`config.mk`:
```
export PLATFORM = asap7
export DESIGN_NAME = wb_alu_sequencer
export DESIGN_NICKNAME = d
export VERILOG_FILES = /design/src/rtl/wb_alu_sequencer.sv
export SDC_FILE = /design/constraint.sdc
export NUM_CORES = 1
export LEC_CHECK = 0
export BUFFER_PORTS_ARGS = -buffer_cell BUFx4_ASAP7_75t_R
export CELL_PAD_IN_SITES_DETAIL_PLACEMENT = 0
export CELL_PAD_IN_SITES_GLOBAL_PLACEMENT = 1
export CORE_AREA = 1 1 37.2 37.4
export CORNER = BC
export CTS_BUF_LIST = BUFx4_ASAP7_75t_R
export CTS_CLUSTER_SIZE = 8
export DETAILED_ROUTE_END_ITERATION = 16
export DIE_AREA = 0 0 38.2 38.4
export PLACE_DENSITY_LB_ADDON = 0.12
export SLEW_MARGIN = 20
export SYNTH_ARGS = -nofsm -noshare
export SYNTH_HDL_FRONTEND = slang
export SYNTH_SLANG_ARGS = --single-unit
export TNS_END_PERCENT = 1
```
`constraint.sdc`:
```
# times in ps, capacitances in fF
create_clock -name clk -period 585 [get_ports clk]
set_input_delay 58.5 -clock clk [delete_from_list [all_inputs] [get_ports clk]]
set_output_delay 58.5 -clock clk [all_outputs]
set_load 10 [all_outputs]
```
`src/rtl/wb_alu_sequencer.sv`:
```
// Wishbone front end that queues ALU commands, issues them one at a time over a
// start/done handshake, and buffers the 64-bit results for the host to drain.
module wb_alu_sequencer #(
  parameter logic [31:0] BASE_ADDRESS = 32'h3000_0000,
  parameter int unsigned DEPTH        = 4,
  parameter int unsigned TIMEOUT      = 255
) (
  input  logic        clk,
  input  logic        reset,
  input  logic        i_wb_cyc,
  input  logic        i_wb_stb,
  input  logic        i_wb_we,
  input  logic [31:0] i_wb_addr,
  input  logic [31:0] i_wb_data,
  output logic        o_wb_ack,
  output logic        o_wb_stall,
  output logic [31:0] o_wb_data,
  output logic        alu_start,
  output logic [3:0]  alu_op,
  output logic [31:0] alu_a,
  output logic [31:0] alu_b,
  input  logic        alu_done,
  input  logic [63:0] alu_result,
  output logic        irq
);

  localparam int unsigned PW = (DEPTH > 1) ? $clog2(DEPTH) : 1;
  localparam int unsigned CW = PW + 1;
  localparam int unsigned TW = $clog2(TIMEOUT + 1);
  localparam logic [CW-1:0] FULL_CNT = CW'(DEPTH);
  localparam logic [TW-1:0] T_LAST   = TW'(TIMEOUT - 1);

  typedef enum logic [1:0] {S_IDLE, S_ISSUE, S_WAIT, S_STORE} state_t;
  state_t state_q, state_d;

  // Address decode: six word-aligned registers starting at BASE_ADDRESS
  logic [31:0] offset;
  logic        access, mapped, wr_en, rd_en;
  logic [2:0]  sel;
  assign offset = i_wb_addr - BASE_ADDRESS;
  assign access = i_wb_cyc & i_wb_stb;
  assign mapped = (offset < 32'd24) && (offset[1:0] == 2'b00);
  assign sel    = offset[4:2];
  assign wr_en  = access & mapped & i_wb_we;
  assign rd_en  = access & mapped & ~i_wb_we;

  logic [31:0] a_stg_q, b_stg_q;
  logic        err_q, ovf_q;
  logic        ack_q;
  logic [31:0] rdata_q, rdata_d;
  logic [3:0]  alu_op_q;
  logic [31:0] alu_a_q, alu_b_q;
  logic [63:0] result_q;
  logic [TW-1:0] wait_cnt_q;
  logic        busy_c, alu_start_c;

  logic [67:0]   cmd_mem [DEPTH];
  logic [PW-1:0] cmd_wr_q, cmd_rd_q;
  logic [CW-1:0] cmd_cnt_q;
  logic [63:0]   res_mem [DEPTH];
  logic [PW-1:0] res_wr_q, res_rd_q;
  logic [CW-1:0] res_cnt_q;
  logic [63:0]   res_head;

  logic cmd_push_req, cmd_push, cmd_pop, ovf_set;
  logic res_push, res_pop, res_empty, timeout_hit;

  assign res_empty    = (res_cnt_q == '0);
  assign res_head     = res_mem[res_rd_q];
  assign cmd_pop      = (state_q == S_IDLE) && (cmd_cnt_q != '0);
  assign cmd_push_req = wr_en && (sel == 3'd2);
  // A full FIFO still accepts a push when the same cycle pops it
  assign cmd_push     = cmd_push_req && ((cmd_cnt_q != FULL_CNT) || cmd_pop);
  assign ovf_set      = cmd_push_req && !cmd_push;
  assign res_pop      = rd_en && (sel == 3'd5) && !res_empty;
  assign res_push     = (state_q == S_STORE) && ((res_cnt_q != FULL_CNT) || res_pop);
  assign timeout_hit  = (state_q == S_WAIT) && !alu_done && (wait_cnt_q == T_LAST);

  always_ff @(posedge clk) begin
    if (!reset) state_q <= S_IDLE;
    else        state_q <= state_d;
  end

  always_comb begin
    state_d = state_q;
    case (state_q)
      S_IDLE:  if (cmd_cnt_q != '0) state_d = S_ISSUE;
      S_ISSUE: state_d = S_WAIT;
      S_WAIT:  if (alu_done || timeout_hit) state_d = S_STORE;
      S_STORE: if (res_push) state_d = S_IDLE;
      default: state_d = S_IDLE;
    endcase
  end

  always_comb begin
    alu_start_c = 1'b0;
    busy_c      = 1'b1;
    case (state_q)
      S_IDLE:  busy_c = 1'b0;
      S_ISSUE: alu_start_c = 1'b1;
      default: ;
    endcase
  end

  always_comb begin
    rdata_d = '0;
    if (rd_en) begin
      case (sel)
        3'd3:    rdata_d = {17'b0, err_q, ovf_q, 4'(res_cnt_q), 4'b0, 4'(cmd_cnt_q), busy_c};
        3'd4:    rdata_d = res_empty ? 32'h0 : res_head[31:0];
        3'd5:    rdata_d = res_empty ? 32'h0 : res_head[63:32];
        default: rdata_d = '0;
      endcase
    end
  end

  // FIFO storage carries no reset; the counts alone define validity
  always_ff @(posedge clk) begin
    if (cmd_push) cmd_mem[cmd_wr_q] <= {i_wb_data[3:0], a_stg_q, b_stg_q};
    if (res_push) res_mem[res_wr_q] <= result_q;
  end

  always_ff @(posedge clk) begin
    if (!reset) begin
      a_stg_q    <= '0;
      b_stg_q    <= '0;
      err_q      <= 1'b0;
      ovf_q      <= 1'b0;
      ack_q      <= 1'b0;
      rdata_q    <= '0;
      alu_op_q   <= '0;
      alu_a_q    <= '0;
      alu_b_q    <= '0;
      result_q   <= '0;
      wait_cnt_q <= '0;
      cmd_wr_q   <= '0;
      cmd_rd_q   <= '0;
      cmd_cnt_q  <= '0;
      res_wr_q   <= '0;
      res_rd_q   <= '0;
      res_cnt_q  <= '0;
    end else begin
      ack_q   <= access & mapped;
      rdata_q <= rdata_d;
      if (wr_en && sel == 3'd0) a_stg_q <= i_wb_data;
      if (wr_en && sel == 3'd1) b_stg_q <= i_wb_data;

      // Sticky flags: a new event in the same cycle as its clear wins
      if (timeout_hit)                                err_q <= 1'b1;
      else if (wr_en && sel == 3'd3 && i_wb_data[13]) err_q <= 1'b0;
      if (ovf_set)                                    ovf_q <= 1'b1;
      else if (wr_en && sel == 3'd3 && i_wb_data[12]) ovf_q <= 1'b0;

      if (cmd_pop) {alu_op_q, alu_a_q, alu_b_q} <= cmd_mem[cmd_rd_q];
      if (state_q == S_ISSUE)     wait_cnt_q <= '0;
      else if (state_q == S_WAIT) wait_cnt_q <= wait_cnt_q + TW'(1);
      if (state_q == S_WAIT && alu_done) result_q <= alu_result;
      else if (timeout_hit)              result_q <= '0;

      if (cmd_push) cmd_wr_q <= cmd_wr_q + PW'(1);
      if (cmd_pop)  cmd_rd_q <= cmd_rd_q + PW'(1);
      case ({cmd_push, cmd_pop})
        2'b10:   cmd_cnt_q <= cmd_cnt_q + CW'(1);
        2'b01:   cmd_cnt_q <= cmd_cnt_q - CW'(1);
        default: ;
      endcase

      if (res_push) res_wr_q <= res_wr_q + PW'(1);
      if (res_pop)  res_rd_q <= res_rd_q + PW'(1);
      case ({res_push, res_pop})
        2'b10:   res_cnt_q <= res_cnt_q + CW'(1);
        2'b01:   res_cnt_q <= res_cnt_q - CW'(1);
        default: ;
      endcase
    end
  end

  assign o_wb_ack   = ack_q;
  assign o_wb_stall = 1'b0;
  assign o_wb_data  = rdata_q;
  assign alu_start  = alu_start_c;
  assign alu_op     = alu_op_q;
  assign alu_a      = alu_a_q;
  assign alu_b      = alu_b_q;
  assign irq        = !res_empty || err_q;

endmodule

```
==> out/results.tsv, run 1 <==
metric	value	unit
routed_via_density	7.68	
drt_first_iter_violations	535	
hold_violations	0	
cts.sinks	785	
cts_buffers	144	
start_util	39.7	%
wirelength	13.4	mm
yosysMostFrequentCell	DFFHQNx1	
cts_tree	done	
first_pass_iters	4	
status	completed	
cp-end-kind	flop	
clock_latency	92	ps
synth_top_area_share	44.2	%
synth_cell_types	31	
cp_max_fo	31	
hold_path.class	input port to flop	
ant_nets	0	
required	671	ps
min_period	405	ps
place_congestion	0.555	
relSlewSlack	24.9	%
criticalPathCategory	flop to flop	
drc_errors	0	
max_cap_viol_count	0	
dp_hpwl	7.95	mm
synth-main-ff-cell	DFFHQNx1	
ios	238	
wire_per_inst	2.94	microns
synth_nets	4077	
worst_slew_pin_slew	240	ps
rsz0062_at_grt	no	
yosys-top-cells-area	DFFHQNx1 44%, AOI21x1 12%, OA211x2 6.9%	
slew_violations	0	
grt_usage	10.8	%
wirelength_m2	5.54	mm
slowest_stage	NOR2x1	
async_reset_ff_share	0	%
htreeDepth	4	
synth_seq_cells	785	
io_buffers	236	
vias	35000	
max_stage_delay	105	ps
antennaDiodeCount	0	
power.leakage	385	nW
nets	4252	
dieArea	1470	sq um
top_layer	M5	
ys.warnings.count	1	
clock-root-buffer	BUFx4	
layout-drive-gt1-share	39.6	%
grt-ovfl-total	0	
power_density	11100	nW/um^2
placed_area	523	sq um
start_kind	flop	
period_share	69.2	%
syn_area	518	sq um
grt_pass1_vias	31000	
ir_drop	0.00453	V
clk_pin_slew	13	ps
die_h	38.4	microns
area_growth	8.65	%
grt_max_degree	110	
synth_top_cell_by_area	DFFHQNx1	
cts_setup_buffers	0	
finalSetupViolCount	0	
die_w	38.2	microns
fin_area	563	sq um
cts_buffer_depth	3	
timing.setup.tns	0	ps
arrival	491	ps
core-area	1310	sq um
clock.fmax	2470	MHz
syn_avg_cell_area	0.131	sq um
finalClockSkew	6.56	ps
synth_common_cells	785 x DFFHQNx1, 516 x AOI21x1, 377 x NAND2x1, 369 x BUFx2, 364 x INVx1	
route.m3.wl	6.76	mm
std_cell_rows	134	
seq_area_frac_synth	44.2	%
grt_pass1_wl	19.3	mm
synthCells	3943	
cp_cell_sequence	NAND2x1, OR2x2, NOR2x1, OA211x2, OA21x2	
m4WireLength	756	microns
[worst max-delay path, delay by kind of cell, from the launching register on]
family / cells / cell delay [ps]
AO/OA/AOI/OAI: 2 / 92
flip-flops: 1 / 57
AND/OR/NAND/NOR: 3 / 210
[cell families after synthesis]
kind of cell           after synthesis  synth area share (%)
AO/OA/AOI/OAI                     1240                  27.0
XOR/XNOR                             4                 0.124
buffers and inverters              812                  9.75
flip-flops                         785                  44.2
other                                1               0.00844
AND/OR/NAND/NOR                   1101                  18.9
[cell usage in the layout, fill, tap and decap left out, drive strengths merged, types with 63 or more instances in the layout]
cell    count
DFFHQN    785
BUF       703
AOI21     516
INV       388
NAND2     377
AND2      338
OA211     308
OA21      254
AND3      154
NOR2       95
AO21       81
AO22       63
[per-stage QoR]
stage	hold WS, ps	std cells	setup WS [ps]	total power (W)	util, %
6_report	14.5	4558	180	0.00625	43.1
5_1_grt	1.57	4558	167	0.00644	43.1
4_1_cts	0.119	4549	189	0.00628	43.0
3_5_place_dp	37.6	4111	150	0.00460	40.0
3_3_place_gp	37.3	4111	148	0.00459	40.0
2_1_floorplan	36.6	3943	303	0.00427	-
[final timing paths]
| kind | startpoint | to | slack (ps) | cells after the start |
|---|---|---|---|---|
| max reg2reg | state_q[1] | alu_op[1] | 180 | 5 |
| min reg2reg | res_mem[1][43] | res_mem[1][43] | 38 | 1 |
| max | state_q[1] | alu_op[1] | 180 | 5 |
| min | alu_result[63] | result_q[63] | 14 | 4 |
[routing by layer]
metal	vias to the layer above	GRT usage, %
M2	19800	25.0
M4	350	2.24
M7	-	0
M5	0	2.24
M3	1377	22.8
M6	0	0
M1	13500	-
[report_power, final]
part	switching [W]	internal (W)	total [W]	leakage [nW]
registers	0.000223	0.00252	0.00274	109
logic	0.000941	0.000864	0.00181	257
clock network	0.000779	0.000922	0.00170	18.1
total	0.00194	0.00430	0.00625	385
[area by class of cell]
class	instances	area, sq um
Clock buffer	226	23.1
Fill cell	6558	744
Clock inverter	24	1.52
Sequential cell	785	229
Inverter	364	16.0
Timing Repair Buffer	477	44.5
Tie cell	1	0.0437
Tap cell	336	9.80
Multi-Input combinational cell	2345	239
[registers in the layout (all words and copies together) (netlist names), named ones only]
signal / count
ovf_q: 1
b_stg_q: 32
o_wb_ack: 1
alu_op: 4
alu_b: 32
cmd_mem: 272
state_q: 2
a_stg_q: 32
o_wb_data: 32
res_rd_q: 2
res_mem: 256
result_q: 64
cmd_rd_q: 2
cmd_cnt_q: 3
res_wr_q: 2
res_cnt_q: 3
cmd_wr_q: 2
alu_a: 32
err_q: 1
wait_cnt_q: 8
[repair_timing]
| action | in CTS | in global routing |
|---|---|---|
| hold endpoints to repair | 147 | 5 |
| gates resized for setup | 0 | 0 |
| endpoints found under the setup margin | 0 | 0 |
| hold buffers | 188 | 5 |
(Power assumes the default switching activity.)
==> run 2, diff against run 1 <==
- clock period: 585 -> 335 ps (I/O delays scaled with it)
==> out/results.tsv, run 2 (synthesis gave the netlist of run 1 again) <==
metric	value	unit
min_period	287	ps
worst_slack	48.3	ps
hold_path.class	input port to flop	
power.leakage	407	nW
ios	238	
m4WireLength	712	microns
ir_drop	0.00784	V
grt_usage	11.1	%
clock.fmax	3490	MHz
vias	36300	
start_util	39.7	%
largestRegisters	cmd_mem (272), res_mem (256), result_q (64)	
start_kind	flop	
mostFrequentLayoutCell	DFFHQNx1	
drt_first_iter_violations	600	
core-area	1310	sq um
cts_buffers	143	
route.m3.wl	7.07	mm
p_sw_share	31.1	%
worst_slew_pin_slew	171	ps
cts_tree	done	
wirelength_m2	5.58	mm
ant_nets	0	
timing.setup.tns	0	ps
arrival	363	ps
grt_pass1_vias	32900	
area_growth	13.0	%
wire_per_inst	2.83	microns
first_pass_iters	4	
power_frac_seq	43.1	%
period_share	85.6	%
cp_max_fo	55	
fill_cells	6815	
drc_errors	0	
cts_setup_buffers	0	
largest_register	cmd_mem	
finalClockSkew	6.56	ps
nets	4544	
dp_hpwl	8.50	mm
clkPwrFrac	26.8	%
power_density	18800	nW/um^2
status	completed	
power_frac_comb	30.1	%
required	411	ps
hold_violations	0	
cell_internal_pwr	0.00758	W
rsz0062_at_grt	no	
wirelength	13.7	mm
antennaDiodeCount	0	
htreeDepth	4	
grt_pass1_wl	20.0	mm
routed_via_density	7.50	
cp-end-kind	flop	
hold_slack	12.7	ps
die_w	38.2	microns
relSlewSlack	46.5	%
grt-ovfl-total	0	
final_cell_mix	782 x DFFHQNx1, 516 x AOI21x1, 461 x BUFx4	
cts.sinks	785	
io_buffers	236	
std_cell_rows	134	
grt_max_degree	77	
place_congestion	0.551	
p_sw	0.00342	W
largest_reg_flops	272	
die_h	38.4	microns
layout-drive-gt1-share	43.4	%
clock-root-buffer	BUFx4	
dieArea	1470	sq um
clk_pin_slew	14	ps
max_cap_viol_count	0	
dp_slack	24.6	ps
criticalPathCategory	flop to flop	
slew_violations	0	
cts_buffer_depth	3	
finalSetupViolCount	0	
clock_latency	93	ps
==> run 2: area by class of cell <==
| class | instances | area, sq um | share of cell area (%) |
|---|---|---|---|
| repair buffers | 770 | 67.4 | 11.5 |
| tie cells | 1 | 0.0437 | 0.00747 |
| multi-input cells | 2345 | 239 | 40.9 |
| clock inverters | 18 | 1.17 | 0.199 |
| well taps | 336 | 9.80 | 1.67 |
| flip-flops and latches | 785 | 229 | 39.1 |
| clock buffers | 225 | 23.0 | 3.92 |
| inverters | 364 | 16.0 | 2.72 |
==> run 2: path summary, 6_finish.rpt <==
check	cells after the start	from	slack, ps	endpoint
setup / recovery	7	res_cnt_q[0]	48	res_mem[0][11]
hold / removal	5	alu_done	13	state_q[0]
setup reg to reg	7	res_cnt_q[0]	48	res_mem[0][11]
hold reg to reg	1	res_mem[1][24]	38	res_mem[1][24]
==> run 2: per-stage QoR <==
stage               instance area (sq um)  power, W  instances  utilization, %
floorplan                             518   0.00746       3943               -
global placement                      531   0.00804       4177            40.6
detailed placement                    531   0.00805       4177            40.6
CTS                                   586    0.0110       4843            44.8
global route                          586    0.0113       4844            44.8
finish                                586    0.0110       4844            44.8
==> run 2: repair_timing <==
item | 4_1_cts | 5_1_grt
hold buffers | 423 | 1
hold endpoints to repair | 159 | 1
resized for setup | 0 | 0
==> run 2: power groups by stage <==
stage	registers, W	clock network, W	logic, W
CTS	0.00474	0.00298	0.00333
finish	0.00474	0.00295	0.00331
detailed placement	0.00487	0	0.00318
global placement	0.00487	0	0.00317
floorplan	0.00476	0	0.00269
global route	0.00476	0.00312	0.00345
==> run 2: critical path, cell delays in order (launching register included) <==
cell and delay [ps]:
DFFHQNx1 60, AND3x1 30, OR4x1 28, OR5x1 32
OA21x2 22, BUFx6f 20, OA21x2 32, AOI21x1 9
==> run 2: metal layers <==
| layer | GRT usage [%] | share of wire (%) |
|---|---|---|
| M7 | 0 | 0 |
| M6 | 0 | 0 |
| M5 | 2.26 | 2.4 |
| M4 | 2.38 | 5.2 |
| M3 | 24.0 | 52 |
| M2 | 24.9 | 41 |
==> run 3, diff against run 2 <==
- ABC_AREA: default -> 1
- CORE_AREA: 1 1 37.2 37.4 -> 1 1 36.8 37
- DIE_AREA: 0 0 38.2 38.4 -> 0 0 37.8 38
- clock period: 335 -> 330 ps (I/O delays scaled with it)
==> out/results.tsv, run 3 <==
metric	value	unit
mostFrequentLayoutCell	AO21x1	
p_sw_share	33.0	%
drt_first_iter_violations	645	
largest_reg_flops	272	
min_period	319	ps
io_buffers	236	
grt_usage	10.3	%
whs_path_depth	5	
ir_drop	0.00624	V
slowest_stage	DFFHQNx1	
cts_tree	done	
nets	4621	
std_cell_rows	133	
syn_area	510	sq um
die_w	37.8	microns
relSlewSlack	30.6	%
final_util	45.1	%
power.leakage	391	nW
power_density	18900	nW/um^2
synth_cell_types	34	
synth_seq_cells	785	
first_pass_iters	4	
power_frac_comb	32.6	%
die_h	38	microns
max_cap_viol_count	0	
instances_no_fill	4903	
finalClockSkew	6.34	ps
period_share	96.5	%
grt-ovfl-total	0	
status	completed	
cts.sinks	785	
routed_via_density	7.24	
dieArea	1440	sq um
slew_violations	0	
grt_max_degree	137	
layout-drive-gt1-share	33.0	%
dpl.cell_count	4266	
criticalPathCategory	flop to flop	
cp_cell_sequence	AND2x4, NAND2x1, AND3x2, AND2x4, NAND2x2, NAND2x1, AND2x4, BUFx6f, AO21x1, OAI21x1	
cp-end-kind	flop	
power_frac_seq	41.6	%
arrival	393	ps
ios	238	
cts_buffers	142	
synth-main-ff-cell	DFFHQNx1	
clock_latency	91	ps
wire_per_inst	2.53	microns
m4WireLength	925	microns
wirelength	12.4	mm
route.m3.wl	5.31	mm
required	405	ps
cts_setup_buffers	0	
synth_nets	4093	
final_cell_mix	822 x AO21x1, 781 x DFFHQNx1, 440 x BUFx4	
start_kind	flop	
reg2reg_depth	10	
ant_nets	0	
cts_buffer_depth	3	
antennaDiodeCount	0	
largest_register	cmd_mem	
max_stage_delay	48	ps
clk_pin_slew	13	ps
ys.warnings.count	1	
yosys-top-cells-area	DFFHQNx1 45%, AO21x1 14%, OA21x2 6.3%	
largestRegisters	cmd_mem (272), res_mem (256), result_q (64)	
grt_pass1_wl	18.6	mm
async_reset_ff_share	0	%
cts-resized-gates	0	
dp_hpwl	7.69	mm
synth_top_area_share	44.9	%
yosysMostFrequentCell	AO21x1	
synthCells	3959	
cpMostUsedCell	AND2x4	
clkPwrFrac	25.8	%
syn_avg_cell_area	0.129	sq um
start_util	39.7	%
clock.fmax	3140	MHz
hold_violations	0	
drc_errors	0	
synth_common_cells	823 x AO21x1, 785 x DFFHQNx1, 373 x INVx1, 339 x NOR2x1, 317 x OA21x2	
clock-root-buffer	BUFx4	
cp_max_fo	75	
area_growth	13.5	%
core-area	1280	sq um
cell_internal_pwr	0.00733	W
p_sw	0.00360	W
vias	35500	
wirelength_m2	5.88	mm
finalSetupViolCount	0	
timing.setup.tns	0	ps
grt_pass1_vias	32300	
synth_top_cell_by_area	DFFHQNx1	
worst_slew_pin_slew	222	ps
seq_area_frac_synth	44.9	%
htreeDepth	4	
hold_path.class	input port to flop	
place_congestion	0.547	
hold_buffers	404	
rsz0062_at_grt	no	
[run 3: cell types whose count changed after synthesis, sizes merged, moves of 81 or more]
| cell | before | now |
|---|---|---|
| AO21 | 81 | 823 |
| AOI21 | 516 | 54 |
| OA211 | 308 | 10 |
| OAI21 | 6 | 265 |
| NOR2 | 95 | 343 |
| AND2 | 338 | 137 |
| BUF | 448 | 362 |
| NAND2 | 377 | 296 |
[run 3: kinds of logic (layout without fill, tap and decap cells)]
kind of cell	Yosys count	after routing	share of synthesized area, %
AO/OA/AOI/OAI	1539	1539	29.7
XOR/XNOR	2	2	0.0630
buffers and inverters	735	1346	8.98
AND/OR/NAND/NOR	897	897	16.3
flip-flops	785	785	44.9
other	1	1	0.00858
[run 3: per-stage QoR]
stage	hold WS, ps	power, W	cell area, sq um	worst slack, ps
6_report	12.4	0.0109	578	11.5
5_1_grt	0.704	0.0113	578	22.4
4_1_cts	0.0132	0.0110	578	52.1
3_5_place_dp	40.9	0.00814	526	42.7
3_3_place_gp	40.6	0.00814	526	43.7
2_1_floorplan	34.1	0.00752	510	95.9
[run 3: path summary, 6_finish.rpt]
kind | to | startpoint | slack [ps]
hold / removal | b_stg_q[1] | i_wb_data[1] | 12
setup reg to reg | res_mem[1][22] | res_cnt_q[1] | 11
setup / recovery | res_mem[1][22] | res_cnt_q[1] | 11
hold reg to reg | wait_cnt_q[7] | wait_cnt_q[7] | 41
[run 3: metal layers]
metal	track usage, %	up-vias	part of all wire [%]
M1	-	14100	-
M2	27.3	19700	47
M3	18.4	1415	43
M4	3.09	331	7.4
M5	2.12	0	2.5
M6	0	0	0
M7	0	-	0
[run 3: final cells by class]
| class | count | area, sq um |
|---|---|---|
| Fill cell | 6879 | 705 |
| Multi-Input combinational cell | 2438 | 235 |
| Sequential cell | 785 | 229 |
| Timing Repair Buffer | 746 | 66.0 |
| Clock buffer | 204 | 20.8 |
| Inverter | 373 | 16.4 |
| Tap cell | 333 | 9.71 |
| Clock inverter | 23 | 1.47 |
| Tie cell | 1 | 0.0437 |
[run 3: power by group through the flow]
stage	Clock, W	Combinational [W]	Sequential (W)
floorplan	0	0.00293	0.00459
global placement	0	0.00346	0.00468
detailed placement	0	0.00347	0.00468
CTS	0.00287	0.00358	0.00455
global route	0.00300	0.00372	0.00457
finish	0.00282	0.00356	0.00455
[run 3: worst max-delay path, delay by kind of cell, from the launching register on]
family	cells	cell delay (ps)
AND/OR/NAND/NOR	7	106
AO/OA/AOI/OAI	2	51
flip-flops	1	48
buffers and inverters	1	25
